--- config.mk ---
export PLATFORM = ihp-sg13g2
export DESIGN_NAME = fp_add_sub_issue_flat
export DESIGN_NICKNAME = d
export VERILOG_FILES = /design/src/rtl/fp_add_sub_issue_if.sv /design/src/rtl/fp_add_sub_issue.sv /design/src/flat_wrapper.sv
export SDC_FILE = /design/constraint.sdc
export NUM_CORES = 1
export LEC_CHECK = 0
export BUFFER_PORTS_ARGS = -buffer_cell sg13g2_buf_2
export CAP_MARGIN = 30
export CORE_MARGIN = 20
export CORE_UTILIZATION = 45
export DETAILED_ROUTE_END_ITERATION = 16
export PLACE_DENSITY = 0.78
export SYNTH_ARGS = -nofsm -noshare
export SYNTH_HDL_FRONTEND = slang
export SYNTH_SLANG_ARGS = --single-unit
--- constraint.sdc ---
create_clock -name clk -period 3 [get_ports clk]
set_input_delay 0.6 -clock clk [delete_from_list [all_inputs] [get_ports clk]]
set_output_delay 0.6 -clock clk [all_outputs]
set_load 0.05 [all_outputs]
--- src/rtl/fp_add_sub_issue_if.sv ---
// +---------------------------------------------------------------------------+
// | Module   : fp_add_sub_issue_if                                            |
// | Brief    : Request, adder-unit and response signals of fp_add_sub_issue.  |
// | Revision : 1.0 - initial release                                          |
// +---------------------------------------------------------------------------+
`default_nettype none

interface fp_add_sub_issue_if #(
  parameter int Size = 32
);
  logic            req_valid;
  logic            req_ready;
  logic            req_sub;
  logic [2:0]      req_rm;
  logic [Size-1:0] req_a;
  logic [Size-1:0] req_b;
  logic [2:0]      frm;

  logic            fu_start;
  logic            fu_sub;
  logic [2:0]      fu_rounding_mode;
  logic [Size-1:0] fu_operand_a;
  logic [Size-1:0] fu_operand_b;
  logic [Size-1:0] fu_result;
  logic            fu_overflow;
  logic            fu_inexact;
  logic            fu_underflow;
  logic            fu_invalid;
  logic            fu_done;

  logic            resp_valid;
  logic            resp_ready;
  logic [Size-1:0] resp_result;
  logic [4:0]      resp_fflags;
  logic            resp_rm_illegal;
  logic            resp_timeout;
  logic            busy;

  // Issue-logic side.
  modport slave (
    input  req_valid, req_sub, req_rm, req_a, req_b, frm,
    input  fu_result, fu_overflow, fu_inexact, fu_underflow, fu_invalid, fu_done,
    input  resp_ready,
    output req_ready,
    output fu_start, fu_sub, fu_rounding_mode, fu_operand_a, fu_operand_b,
    output resp_valid, resp_result, resp_fflags, resp_rm_illegal, resp_timeout,
    output busy
  );

  // Requester / adder-unit side.
  modport master (
    output req_valid, req_sub, req_rm, req_a, req_b, frm,
    output fu_result, fu_overflow, fu_inexact, fu_underflow, fu_invalid, fu_done,
    output resp_ready,
    input  req_ready,
    input  fu_start, fu_sub, fu_rounding_mode, fu_operand_a, fu_operand_b,
    input  resp_valid, resp_result, resp_fflags, resp_rm_illegal, resp_timeout,
    input  busy
  );
endinterface

`default_nettype wire

--- src/rtl/fp_add_sub_issue.sv ---
// +---------------------------------------------------------------------------+
// | Module   : fp_add_sub_issue                                               |
// | Brief    : Issue FSM for an FP add/sub unit: rounding-mode resolution,    |
// |            single-cycle start pulse, result capture and response hold.    |
// |            Optional WAIT watchdog enabled by FP_ADDSUB_TIMEOUT_EN.        |
// | Revision : 1.0 - initial release                                          |
// +---------------------------------------------------------------------------+
`default_nettype none

module fp_add_sub_issue #(
  parameter int Size          = 32,
  parameter int TimeoutCycles = 64
) (
  input  wire logic          clk,
  input  wire logic          reset,
  fp_add_sub_issue_if.slave  bus
);

  typedef enum logic [1:0] {
    ST_IDLE  = 2'd0,
    ST_START = 2'd1,
    ST_WAIT  = 2'd2,
    ST_RESP  = 2'd3
  } state_t;

  localparam logic [Size-1:0] CanonNan = Size'(32'h7FC0_0000);
  localparam logic [2:0]      RmDyn    = 3'b111;
  localparam logic [2:0]      RmMaxOk  = 3'b100;

  state_t          state_q, state_d;
  logic            sub_q, sub_d;
  logic [Size-1:0] a_q, a_d;
  logic [Size-1:0] b_q, b_d;
  logic [2:0]      rm_q, rm_d;
  logic [Size-1:0] result_q, result_d;
  logic [4:0]      fflags_q, fflags_d;
  logic            illegal_q, illegal_d;
  logic            wait_first_q, wait_first_d;
  logic [2:0]      rm_res_w;

`ifdef FP_ADDSUB_TIMEOUT_EN
  localparam int               CntW    = $clog2(TimeoutCycles + 1);
  localparam logic [CntW-1:0]  CntLast = CntW'(TimeoutCycles - 1);

  logic [CntW-1:0] cnt_q, cnt_d;
  logic            timeout_q, timeout_d;
`endif

  assign rm_res_w = (bus.req_rm == RmDyn) ? bus.frm : bus.req_rm;

  always_comb begin
    state_d      = state_q;
    sub_d        = sub_q;
    a_d          = a_q;
    b_d          = b_q;
    rm_d         = rm_q;
    result_d     = result_q;
    fflags_d     = fflags_q;
    illegal_d    = illegal_q;
    wait_first_d = 1'b0;
`ifdef FP_ADDSUB_TIMEOUT_EN
    cnt_d        = cnt_q;
    timeout_d    = timeout_q;
`endif

    case (state_q)
      ST_IDLE: begin
        if (bus.req_valid) begin
          sub_d = bus.req_sub;
          a_d   = bus.req_a;
          b_d   = bus.req_b;
          rm_d  = rm_res_w;
          if (rm_res_w > RmMaxOk) begin
            // Reserved rounding mode: answer immediately without starting the unit.
            result_d  = CanonNan;
            fflags_d  = 5'b0;
            illegal_d = 1'b1;
`ifdef FP_ADDSUB_TIMEOUT_EN
            timeout_d = 1'b0;
`endif
            state_d   = ST_RESP;
          end else begin
            state_d = ST_START;
          end
        end
      end

      ST_START: begin
        wait_first_d = 1'b1;
`ifdef FP_ADDSUB_TIMEOUT_EN
        cnt_d        = '0;
`endif
        state_d      = ST_WAIT;
      end

      ST_WAIT: begin
`ifdef FP_ADDSUB_TIMEOUT_EN
        cnt_d = cnt_q + 1'b1;
`endif
        // A done still high from the previous operation is masked for one cycle.
        if (!wait_first_q && bus.fu_done) begin
          result_d  = bus.fu_result;
          fflags_d  = {bus.fu_invalid, 1'b0, bus.fu_overflow,
                       bus.fu_underflow, bus.fu_inexact};
          illegal_d = 1'b0;
`ifdef FP_ADDSUB_TIMEOUT_EN
          timeout_d = 1'b0;
`endif
          state_d   = ST_RESP;
        end
`ifdef FP_ADDSUB_TIMEOUT_EN
        else if (cnt_q == CntLast) begin
          result_d  = CanonNan;
          fflags_d  = 5'b10000;
          illegal_d = 1'b0;
          timeout_d = 1'b1;
          state_d   = ST_RESP;
        end
`endif
      end

      ST_RESP: begin
        if (bus.resp_ready) begin
          state_d = ST_IDLE;
        end
      end

      default: begin
        state_d = ST_IDLE;
      end
    endcase
  end

  always_ff @(posedge clk or posedge reset) begin
    if (reset) begin
      state_q      <= ST_IDLE;
      sub_q        <= 1'b0;
      a_q          <= '0;
      b_q          <= '0;
      rm_q         <= 3'b0;
      result_q     <= '0;
      fflags_q     <= 5'b0;
      illegal_q    <= 1'b0;
      wait_first_q <= 1'b0;
    end else begin
      state_q      <= state_d;
      sub_q        <= sub_d;
      a_q          <= a_d;
      b_q          <= b_d;
      rm_q         <= rm_d;
      result_q     <= result_d;
      fflags_q     <= fflags_d;
      illegal_q    <= illegal_d;
      wait_first_q <= wait_first_d;
    end
  end

`ifdef FP_ADDSUB_TIMEOUT_EN
  always_ff @(posedge clk or posedge reset) begin
    if (reset) begin
      cnt_q     <= '0;
      timeout_q <= 1'b0;
    end else begin
      cnt_q     <= cnt_d;
      timeout_q <= timeout_d;
    end
  end

  assign bus.resp_timeout = timeout_q;
`else
  assign bus.resp_timeout = 1'b0;
`endif

  assign bus.req_ready        = (state_q == ST_IDLE) && !reset;
  assign bus.busy             = (state_q != ST_IDLE);
  assign bus.fu_start         = (state_q == ST_START);
  assign bus.fu_sub           = sub_q;
  assign bus.fu_rounding_mode = rm_q;
  assign bus.fu_operand_a     = a_q;
  assign bus.fu_operand_b     = b_q;
  assign bus.resp_valid       = (state_q == ST_RESP);
  assign bus.resp_result      = result_q;
  assign bus.resp_fflags      = fflags_q;
  assign bus.resp_rm_illegal  = illegal_q;

endmodule

`default_nettype wire

--- src/flat_wrapper.sv ---
// flat-port wrapper written by rule: the top's interface ports become plain ports
module fp_add_sub_issue_flat 
#(
  parameter int Size          = 32,
  parameter int TimeoutCycles = 64
)
  (clk, reset, bus_req_valid, bus_req_sub, bus_req_rm, bus_req_a, bus_req_b, bus_frm, bus_fu_result, bus_fu_overflow, bus_fu_inexact, bus_fu_underflow, bus_fu_invalid, bus_fu_done, bus_resp_ready, bus_req_ready, bus_fu_start, bus_fu_sub, bus_fu_rounding_mode, bus_fu_operand_a, bus_fu_operand_b, bus_resp_valid, bus_resp_result, bus_resp_fflags, bus_resp_rm_illegal, bus_resp_timeout, bus_busy);
  fp_add_sub_issue_if #(.Size(Size)) bus_i ();
  input  wire logic clk;
  input  wire logic reset;
  input wire logic [$bits(bus_i.req_valid)-1:0] bus_req_valid;
  input wire logic [$bits(bus_i.req_sub)-1:0] bus_req_sub;
  input wire logic [$bits(bus_i.req_rm)-1:0] bus_req_rm;
  input wire logic [$bits(bus_i.req_a)-1:0] bus_req_a;
  input wire logic [$bits(bus_i.req_b)-1:0] bus_req_b;
  input wire logic [$bits(bus_i.frm)-1:0] bus_frm;
  input wire logic [$bits(bus_i.fu_result)-1:0] bus_fu_result;
  input wire logic [$bits(bus_i.fu_overflow)-1:0] bus_fu_overflow;
  input wire logic [$bits(bus_i.fu_inexact)-1:0] bus_fu_inexact;
  input wire logic [$bits(bus_i.fu_underflow)-1:0] bus_fu_underflow;
  input wire logic [$bits(bus_i.fu_invalid)-1:0] bus_fu_invalid;
  input wire logic [$bits(bus_i.fu_done)-1:0] bus_fu_done;
  input wire logic [$bits(bus_i.resp_ready)-1:0] bus_resp_ready;
  output wire logic [$bits(bus_i.req_ready)-1:0] bus_req_ready;
  output wire logic [$bits(bus_i.fu_start)-1:0] bus_fu_start;
  output wire logic [$bits(bus_i.fu_sub)-1:0] bus_fu_sub;
  output wire logic [$bits(bus_i.fu_rounding_mode)-1:0] bus_fu_rounding_mode;
  output wire logic [$bits(bus_i.fu_operand_a)-1:0] bus_fu_operand_a;
  output wire logic [$bits(bus_i.fu_operand_b)-1:0] bus_fu_operand_b;
  output wire logic [$bits(bus_i.resp_valid)-1:0] bus_resp_valid;
  output wire logic [$bits(bus_i.resp_result)-1:0] bus_resp_result;
  output wire logic [$bits(bus_i.resp_fflags)-1:0] bus_resp_fflags;
  output wire logic [$bits(bus_i.resp_rm_illegal)-1:0] bus_resp_rm_illegal;
  output wire logic [$bits(bus_i.resp_timeout)-1:0] bus_resp_timeout;
  output wire logic [$bits(bus_i.busy)-1:0] bus_busy;
  assign bus_i.req_valid = bus_req_valid;
  assign bus_i.req_sub = bus_req_sub;
  assign bus_i.req_rm = bus_req_rm;
  assign bus_i.req_a = bus_req_a;
  assign bus_i.req_b = bus_req_b;
  assign bus_i.frm = bus_frm;
  assign bus_i.fu_result = bus_fu_result;
  assign bus_i.fu_overflow = bus_fu_overflow;
  assign bus_i.fu_inexact = bus_fu_inexact;
  assign bus_i.fu_underflow = bus_fu_underflow;
  assign bus_i.fu_invalid = bus_fu_invalid;
  assign bus_i.fu_done = bus_fu_done;
  assign bus_i.resp_ready = bus_resp_ready;
  assign bus_req_ready = bus_i.req_ready;
  assign bus_fu_start = bus_i.fu_start;
  assign bus_fu_sub = bus_i.fu_sub;
  assign bus_fu_rounding_mode = bus_i.fu_rounding_mode;
  assign bus_fu_operand_a = bus_i.fu_operand_a;
  assign bus_fu_operand_b = bus_i.fu_operand_b;
  assign bus_resp_valid = bus_i.resp_valid;
  assign bus_resp_result = bus_i.resp_result;
  assign bus_resp_fflags = bus_i.resp_fflags;
  assign bus_resp_rm_illegal = bus_i.resp_rm_illegal;
  assign bus_resp_timeout = bus_i.resp_timeout;
  assign bus_busy = bus_i.busy;
  fp_add_sub_issue #(.Size(Size), .TimeoutCycles(TimeoutCycles)) u_core (.clk(clk), .reset(reset), .bus(bus_i));
endmodule
==> impl_results.md, run 1 <==
* Avg Inst Size Synth at 27.1 um2
* Clock root buffer: buf_4
* Hold_buf cts at 0
* Max-Cap Viols at 0
* Slew Limit Fails at 0
* Post-Route WL at 17.7 mm
* Post-synthesis register bit count at 108
* TAP cells at 0
* Die Width at 174 um
* PostCTS Resize Cnt at 0
* Worst Path Class, Setup: input pin to flip-flop
* Via-per-instance ratio at 5.38
* Hpwl dp at 14.9 mm
* Vias in the first global route at 3425
* Minimum clock period at 1.71 ns
* Core Box Area at 0.0171 mm2
* Std-Cell Rows at 34
* CP Launch Type: input pin
* Number of top-level pins at 223
* Ant. Diodes at 0
* CP arrival at 1.92 ns
* Synth cell types at 21
* Initial drt markers at 103
* Area after DPL at 0.0100 mm2
* PortBufs at 220
* Clock tree buffer depth at 2
* Die Ht at 174 um
* Final Cycle Share at 56.9%
* Worst Setup End Kind: flip-flop
* Setup slack after layout at 1.29 ns
* Peak VDD IR at 5.88 mV
* P_leak at 498 nW
* Metal2 GRT Util at 18.6%
* DRT Pass-1 Iters at 4
* Gr usage total at 7.86%
* CTS Buf Count at 17
* Vias at 3012
* Status: complete, but fails checks
* CTS tree: built
* Worst-margin pin slew at 0.495 ns
* Routed Metal4 length at 80 um
* Routed WL per cell at 31.7 um
* Max-fanout violation count at 1
* Die ar. at 0.0302 mm2
* Required time worst endpoint at 3.21 ns
* Share of cells above drive strength 1 at 42.5%
* Pwr Density at 599 mW/mm2
* DR WL Metal3 at 8.39 mm
* First-pass GRT wire length at 26.1 mm
* Initial core utilization at 46.9%
* GRT busiest layer: Metal2
* Hold Violations, Final at 0
* Total negative slack at 0 ns
* H-tree depth at 4
* Area growth syn-to-layout at 29.8%
* Initial antenna violation count at 0
* Skew-Pair Late Insertion Delay at 0.33 ns
* Slew HR at 80.2%
* GR Util Metal3 at 13.4%
* DRT Metal2 WL at 9.28 mm
* DRC violations left at 0
* Endpoints failing setup at 0
* Final instance area at 0.0104 mm2
* Mapped Area at 0.00805 mm2
* Final Skew at 0.00518 ns
* Mapped Cells at 297
* Metal4 global-route usage at 0%
* Routed Antenna Nets at 0
* CTS Sinks at 108
* DP Worst Slack at 0.945 ns
* Largest net degree at the start of global routing at 17
* Sequential element share of the synthesized area at 65.7%
* Routability cong. at 0.624
* Clock slew at reported path FFs at 0.04 ns
* WHS at 0.282 ns
* Post-CTS setup buffers at 0
* CP max FO at 8
* Gr ovfl total at 0
* Layout Nets at 670
* Failing checks: fanout limit
* RSZ-0062 raised after global routing: no
* FMAX at 586 MHz
* Min-Delay Path Class: flip-flop to flip-flop
* Yosys warns at 1
==> cell usage after synthesis <==
cell type | count | area [um2]
dfrbpq_1 | 108 | 5290
mux2_1 | 101 | 1830
and2_1 | 29 | 263
nand2b_1 | 10 | 90.7
o21ai_1 | 9 | 81.6
nand2_1 | 8 | 58.1
buf_2 | 7 | 63.5
buf_1 | 4 | 29.0
buf_16 | 3 | 136
inv_1 | 3 | 16.3
buf_8 | 2 | 47.2
dlygate4sd2_1 | 2 | 29.0
nand3b_1 | 2 | 25.4
nor2_1 | 2 | 14.5
a21o_1 | 1 | 12.7
a22oi_1 | 1 | 10.8
nand3_1 | 1 | 9.07
nor2b_1 | 1 | 9.07
nor2b_2 | 1 | 12.7
or2_1 | 1 | 9.07
tielo | 1 | 7.26
==> cell families after synthesis <==
family / after synthesis / share of synthesized area, %
AND/OR/NAND/NOR: 55 / 6.11
AO/OA/AOI/OAI: 11 / 1.31
flip-flops: 108 / 65.7
multiplexers: 101 / 22.8
other: 1 / 0.0902
buffers and inverters: 21 / 3.99
==> per-stage QoR <==
step           power [W]  cells  util [%]
6_report         0.00626    560      60.9
2_1_floorplan    0.00490    298         -
5_1_grt          0.00650    560      60.9
3_5_place_dp     0.00558    539      58.5
4_1_cts          0.00632    560      60.9
3_3_place_gp     0.00554    539      58.5
==> placed cells by master (no fill, tap or decap) <==
cell type and instances:
inv_1 7, nand3b_1 2, a22oi_1 1, mux2_1 101
nor2b_1 1, buf_8 16, nand2b_1 10, tielo 2
nor2_1 2, buf_2 220, or2_1 1, a21o_1 1
nor2b_2 1, buf_1 39, buf_4 1, and2_1 29
nand2_1 8, dfrbpq_1 108, o21ai_1 9, nand3_1 1
==> metal layers <==
| metal | vias to the layer above | share of wire, % |
|---|---|---|
| Metal4 | 0 | 0.45 |
| Metal1 | 1628 | - |
| Metal5 | - | 0 |
| Metal3 | 19 | 47 |
| Metal2 | 1365 | 52 |
==> flip-flops by register name, indices dropped and copies added, names as in the netlist <==
signal                       count
u_core.state_q                   2
u_core.bus.fu_rounding_mode      3
u_core.bus.resp_rm_illegal       1
u_core.bus.resp_fflags           4
u_core.bus.resp_result          32
u_core.wait_first_q              1
u_core.bus.fu_sub                1
u_core.bus.fu_operand_a         32
u_core.bus.fu_operand_b         32
==> worst paths after layout <==
| check | from | endpoint | slack, ns | depth (start not counted) |
|---|---|---|---|---|
| worst max register to register | u_core.state_q[0] | u_core.bus.fu_operand_a[25] | 1.30 | 8 |
| worst min-delay path | u_core.bus.fu_rounding_mode[2] | u_core.bus.fu_rounding_mode[2] | 0.28 | 2 |
| worst min register to register | u_core.bus.fu_rounding_mode[2] | u_core.bus.fu_rounding_mode[2] | 0.28 | 2 |
| worst max-delay path | bus_req_valid | u_core.bus.fu_operand_a[25] | 1.29 | 8 |
| max in group asynchronous | reset | u_core.bus.fu_operand_a[16] | 1.60 | 5 |
| min in group asynchronous | reset | u_core.bus.fu_operand_b[18] | 0.63 | 2 |
==> worst max-delay path, cell delays in order <==
cell and delay, ns:
buf_2 0.06, nand2_1 0.11, buf_1 0.18, buf_1 0.19
buf_1 0.16, buf_1 0.18, buf_1 0.23, mux2_1 0.20
==> where the power goes <==
part / internal (W) / switching [W]
Sequential: 0.00284 / 0.000213
Combinational: 0.000896 / 0.00157
Clock: 0.000406 / 0.000330
Total: 0.00414 / 0.00211
==> area by class of cell <==
cell class                 instances  area, um2
sequential                       108       5290
inverter                           3       16.3
tie                                2       14.5
timing repair buffer             259       2280
multi-input combinational        167       2430
clock inverter                     4       21.8
clock buffer                      17        392
fill                             854       6710
Note: power is estimated with default switching activity, not from simulation.
==> run 2: changes to the inputs <==
--- a/config.mk
+++ b/config.mk
@@ -8,7 +8,7 @@
 export BUFFER_PORTS_ARGS = -buffer_cell sg13g2_buf_2
 export CAP_MARGIN = 30
 export CORE_MARGIN = 20
-export CORE_UTILIZATION = 45
+export CORE_UTILIZATION = 43
 export DETAILED_ROUTE_END_ITERATION = 16
 export PLACE_DENSITY = 0.78
 export SYNTH_ARGS = -nofsm -noshare
==> constraint.sdc (replaced) <==
create_clock -name clk -period 1.5 [get_ports clk]
set_input_delay 0.3 -clock clk [delete_from_list [all_inputs] [get_ports clk]]
set_output_delay 0.3 -clock clk [all_outputs]
set_load 0.05 [all_outputs]
==> run 2 against run 1 <==
The flow still finishes with violations (fanout limit). Clock skew is 0.0018 ns lower. Critical path depth shrank 2. Design area rose by 0.63%. Clock power grew 100%. Largest power group unchanged. Via count is 0.56% lower. Combinational power grew 100%. Clock-buffer cell count unchanged. Die area increased by 3.6%. Register-to-register slack worse by 1.1 ns. Critical path type is now flip-flop to flip-flop. Power grew 100%. Flip-flop and latch count stayed put.
==> impl_results.md, run 2 (same netlist as run 1, synthesis figures left out) <==
* Post-Route WL at 18.1 mm
* Gr usage total at 7.70%
* TAP cells at 0
* Peak VDD IR at 14.4 mV
* Slew HR at 90.3%
* Status: complete, but fails checks
* CP max FO at 8
* CP max-delay cell: dfrbpq_1
* Initial drt markers at 100
* Clock root buffer: buf_4
* Vias at 2995
* DRC violations left at 0
* Slowest stage delay, CP at 0.21 ns
* Max-Cap Viols at 0
* Die Width at 177 um
* Most frequent cells in the layout: buf_2, dfrbpq_1, mux2_1, buf_1, and2_1
* Reg2Reg Setup Slack at 0.17 ns
* RSZ-0062 raised after global routing: no
* FMAX at 750 MHz
* Worst-margin pin slew at 0.243 ns
* DRT Pass-1 Iters at 4
* Max-fanout violation count at 1
* Vias in the first global route at 3404
* Gr ovfl total at 0
* Number of top-level pins at 223
* Post-CTS setup buffers at 0
* PortBufs at 220
* Failing checks: fanout limit
* CP Launch Type: flip-flop
* Share of cells above drive strength 1 at 43.5%
* Core Box Area at 0.0180 mm2
* Clock slew at reported path FFs at 0.04 ns
* Ant. Diodes at 0
* Hold_buf cts at 0
* Routability cong. at 0.616
* Initial core utilization at 44.6%
* Final Skew at 0.00342 ns
* Total negative slack at 0 ns
* Worst Path Class, Setup: flip-flop to flip-flop
* Leading cell type in the layout, fill and taps excluded: buf_2
* Hpwl dp at 15.1 mm
* CTS Buf Count at 17
* Layout Nets at 675
* P_leak at 551 nW
* Largest net degree at the start of global routing at 17
* Minimum clock period at 1.33 ns
* First-pass GRT wire length at 25.9 mm
* Pwr Density at 1200 mW/mm2
* Total power at 0.0126 W
* Initial antenna violation count at 0
* Die ar. at 0.0313 mm2
* H-tree depth at 4
* Skew-Pair Late Insertion Delay at 0.34 ns
* Via-per-instance ratio at 5.30
* Std-Cell Rows at 35
* Worst Setup End Kind: flip-flop
* CTS Sinks at 108
* CP arrival at 1.55 ns
* Slew Limit Fails at 0
* Hold Violations, Final at 0
* Routed Antenna Nets at 0
* Clock tree buffer depth at 2
* Min-Delay Path Class: input pin to flip-flop
* # fillers at 921
* Routed WL per cell at 32.0 um
* Die Ht at 177 um
* Required time worst endpoint at 1.72 ns
* Final Cycle Share at 88.9%
* Cell Chain, Critical Path: nor2_1, nand2_1, o21ai_1, buf_8, buf_1, mux2_1
* PostCTS Resize Cnt at 0
* Area growth syn-to-layout at 30.6%
* CTS tree: built
* Endpoints failing setup at 0
[run 2: cell count changes in the layout (fill, tap and decap cells not counted), sizes merged]
cell  previous run  this run
buf            276       281
[run 2: power breakdown]
part / internal, W / switching [W] / total (W)
Sequential: 0.00568 / 0.000447 / 0.00613
Combinational: 0.00182 / 0.00314 / 0.00496
Clock: 0.000814 / 0.000677 / 0.00149
[run 2: critical path, delay by kind of cell, from the launching register on]
kind,cells,cell delay (ns)
flip-flops,1,0.21
AO/OA/AOI/OAI,1,0.18
buffers and inverters,2,0.30
multiplexers,1,0.20
AND/OR/NAND/NOR,2,0.33
[run 2: metrics by stage]
| step | hold WS, ns | worst slack [ns] | instance area, um2 | utilization [%] | std cells |
|---|---|---|---|---|---|
| 2_1_floorplan | 0.344 | 0.0465 | 8060 | - | 298 |
| 3_3_place_gp | 0.267 | 0.128 | 10100 | 56.0 | 544 |
| 3_5_place_dp | 0.275 | 0.111 | 10100 | 56.0 | 544 |
| 4_1_cts | 0.106 | 0.156 | 10500 | 58.3 | 565 |
| 5_1_grt | 0.0897 | 0.0485 | 10500 | 58.3 | 565 |
| 6_report | 0.120 | 0.166 | 10500 | 58.3 | 565 |
[run 2: final timing paths]
path / startpoint / endpoint / cells after the start
worst max-delay path: u_core.state_q[0] / u_core.bus.resp_result[2] / 6
worst min-delay path: bus_resp_ready / u_core.state_q[1] / 2
worst max register to register: u_core.state_q[0] / u_core.bus.resp_result[2] / 6
worst min register to register: u_core.state_q[1] / u_core.wait_first_q / 1
max in group asynchronous: reset / u_core.bus.resp_result[4] / 4
min in group asynchronous: reset / u_core.bus.resp_result[14] / 2
[run 2: per-layer routing]
| metal | GRT usage (%) | vias to the layer above | share of wire [%] | wire length, um |
|---|---|---|---|---|
| Metal1 | - | 1630 | - | - |
| Metal2 | 17.5 | 1353 | 49 | 8930 |
| Metal3 | 13.7 | 12 | 50 | 9040 |
| Metal4 | 0 | 0 | 0.54 | 97 |
| Metal5 | 0 | - | 0 | 0 |
[run 2: layout make-up]
class / count / area, um2 / area share, %
flip-flops and latches: 108 / 5290 / 50.3
inverters: 3 / 18.1 / 0.173
clock inverters: 4 / 21.8 / 0.207
clock buffers: 17 / 392 / 3.73
multi-input cells: 167 / 2430 / 23.1
repair buffers: 264 / 2340 / 22.3
tie cells: 2 / 14.5 / 0.138
==> run 3: changes to the inputs <==
--- a/config.mk
+++ b/config.mk
@@ -10,7 +10,7 @@
 export CORE_MARGIN = 20
 export CORE_UTILIZATION = 43
 export DETAILED_ROUTE_END_ITERATION = 16
-export PLACE_DENSITY = 0.78
+export PLACE_DENSITY = 0.87
 export SYNTH_ARGS = -nofsm -noshare
 export SYNTH_HDL_FRONTEND = slang
 export SYNTH_SLANG_ARGS = --single-unit
==> run 3 against run 2 <==
The flow still finishes with violations (fanout limit). Maximum frequency shrank 1.1%. Sequential share of layout area is 0.096 points lower. Register-to-register slack barely moved. Clock-buffer cell count unchanged. Power grew 0.23%. Via count increased by 0.53%. First-iteration DRC count down 7.0%. Clock skew hardly changed. Critical path depth is the same. Clock power barely moved. Utilization increased by 0.11 points. Non-clock buffer count shrank 1.
==> impl_results.md, run 3 (same netlist as run 1, synthesis figures left out) <==
* Status: complete, but fails checks
* Failing checks: fanout limit
* CTS Buf Count at 17
* DRC violations left at 0
* RSZ-0062 raised after global routing: no
* Metal4 global-route usage at 0%
* Min-Delay Path Class: input pin to flip-flop
* Routability cong. at 0.600
* Routed Antenna Nets at 0
* Vias at 3011
* Post-CTS setup buffers at 0
* Slowest stage delay, CP at 0.22 ns
* PortBufs at 220
* Cell Chain, Critical Path: nor2b_2, nand3b_1, o21ai_1, buf_8, buf_1, mux2_1
* Slew HR at 90.9%
* Core Box Area at 0.0180 mm2
* Required time worst endpoint at 1.72 ns
* Final cell count without fillers at 564
* DRT Pass-1 Iters at 4
* Pwr Density at 1200 mW/mm2
* Skew-Pair Late Insertion Delay at 0.33 ns
* Most frequent cells in the layout: buf_2, dfrbpq_1, mux2_1, buf_1, and2_1
* Gr ovfl total at 0
* Hold_buf cts at 0
* TAP cells at 0
* CTS Sinks at 108
* Routed WL per cell at 33.1 um
* First-pass GRT wire length at 26.7 mm
* Minimum clock period at 1.35 ns
* Share of cells above drive strength 1 at 44.3%
* Initial core utilization at 44.6%
* Largest net degree at the start of global routing at 17
* Max-Cap Viols at 0
* Peak VDD IR at 11.5 mV
* CP max FO at 8
* Via-per-instance ratio at 5.34
* CTS tree: built
* Clock tree buffer depth at 2
* Worst Setup End Kind: flip-flop
* Std-Cell Rows at 35
* Number of top-level pins at 223
* Final Cycle Share at 89.9%
* P_leak at 555 nW
* Final Skew at 0.00300 ns
* H-tree depth at 4
* Metal2 GRT Util at 21.3%
* Hpwl dp at 15.7 mm
* Endpoints failing setup at 0
* Post-Route WL at 18.7 mm
* Buf+Inv Stages, Crit Path at 2
* Ant. Diodes at 0
* Vias in the first global route at 3378
* Slew Limit Fails at 0
* Initial drt markers at 93
* Worst Path Class, Setup: flip-flop to flip-flop
* CP Launch Type: flip-flop
* CP delay by family, top: simple AND/OR/NAND/NOR gates
* Gr usage total at 7.90%
* CP max-delay cell: mux2_1
* Die Width at 177 um
* GR Util Metal3 at 11.5%
* Hold Violations, Final at 0
* Max-fanout violation count at 1
* CP arrival at 1.56 ns
* Die ar. at 0.0313 mm2
* PostCTS Resize Cnt at 0
* Dpl cells at 543
* # fillers at 902
* Initial antenna violation count at 0
* Leading cell type in the layout, fill and taps excluded: buf_2
* GRT busiest layer: Metal2
* Clock root buffer: buf_4
* Area growth syn-to-layout at 30.8%
* FMAX at 742 MHz
* Die Ht at 177 um
* Layout Nets at 674
* Clock slew at reported path FFs at 0.04 ns
* Worst-margin pin slew at 0.228 ns
* Total negative slack at 0 ns
==> run 3: cell count changes in the layout (fill, tap and decap cells not counted), sizes merged <==
cell  previous run  this run
buf            281       280
==> run 3: worst paths after layout <==
check | to | depth (start not counted) | slack [ns] | startpoint
min in group asynchronous | u_core.bus.fu_operand_a[7] | 3 | 0.36 | reset
max in group asynchronous | u_core.bus.fu_operand_a[18] | 4 | 0.77 | reset
worst max-delay path | u_core.bus.resp_result[29] | 6 | 0.15 | u_core.state_q[1]
worst min-delay path | u_core.state_q[1] | 2 | 0.12 | bus_resp_ready
worst max register to register | u_core.bus.resp_result[29] | 6 | 0.15 | u_core.state_q[1]
worst min register to register | u_core.bus.resp_rm_illegal | 2 | 0.29 | u_core.bus.resp_rm_illegal
==> run 3: where the power goes <==
part           total, W  internal, W  switching [W]
clock           0.00149     0.000813       0.000675
sequential      0.00612      0.00568       0.000440
combinational   0.00500      0.00183        0.00317
total            0.0126      0.00833        0.00428
==> run 3: worst reg2reg max path, stage delays in order, from the launching register on <==
cell and delay [ns]:
dfrbpq_1 0.20, nor2b_2 0.18, nand3b_1 0.19, o21ai_1 0.11, buf_8 0.12, buf_1 0.20
mux2_1 0.22
==> run 3: per-layer routing <==
layer   wire length [um]  part of all wire, %
Metal2             10800                   58
Metal3              7670                   41
Metal4               212                  1.1
Metal5                 0                    0
==> run 3: through the flow <==
stage	setup slack, ns	power (W)	cell area (um2)	utilization (%)	hold WS, ns
floorplan	0.0465	0.00979	8060	-	0.344
finish	0.152	0.0126	10500	58.4	0.125
global route	0.0223	0.0131	10500	58.4	0.0999
global placement	0.122	0.0111	10100	56.1	0.268
CTS	0.126	0.0127	10500	58.4	0.107
detailed placement	0.0715	0.0112	10100	56.1	0.279
==> run 3: final cells by class <==
class | instances | area [um2] | share of cell area (%)
Timing Repair Buffer | 263 | 2360 | 22.4
Clock buffer | 17 | 392 | 3.72
Sequential cell | 108 | 5290 | 50.2
Inverter | 3 | 18.1 | 0.172
Clock inverter | 4 | 21.8 | 0.207
Tie cell | 2 | 14.5 | 0.138
Multi-Input combinational cell | 167 | 2430 | 23.1
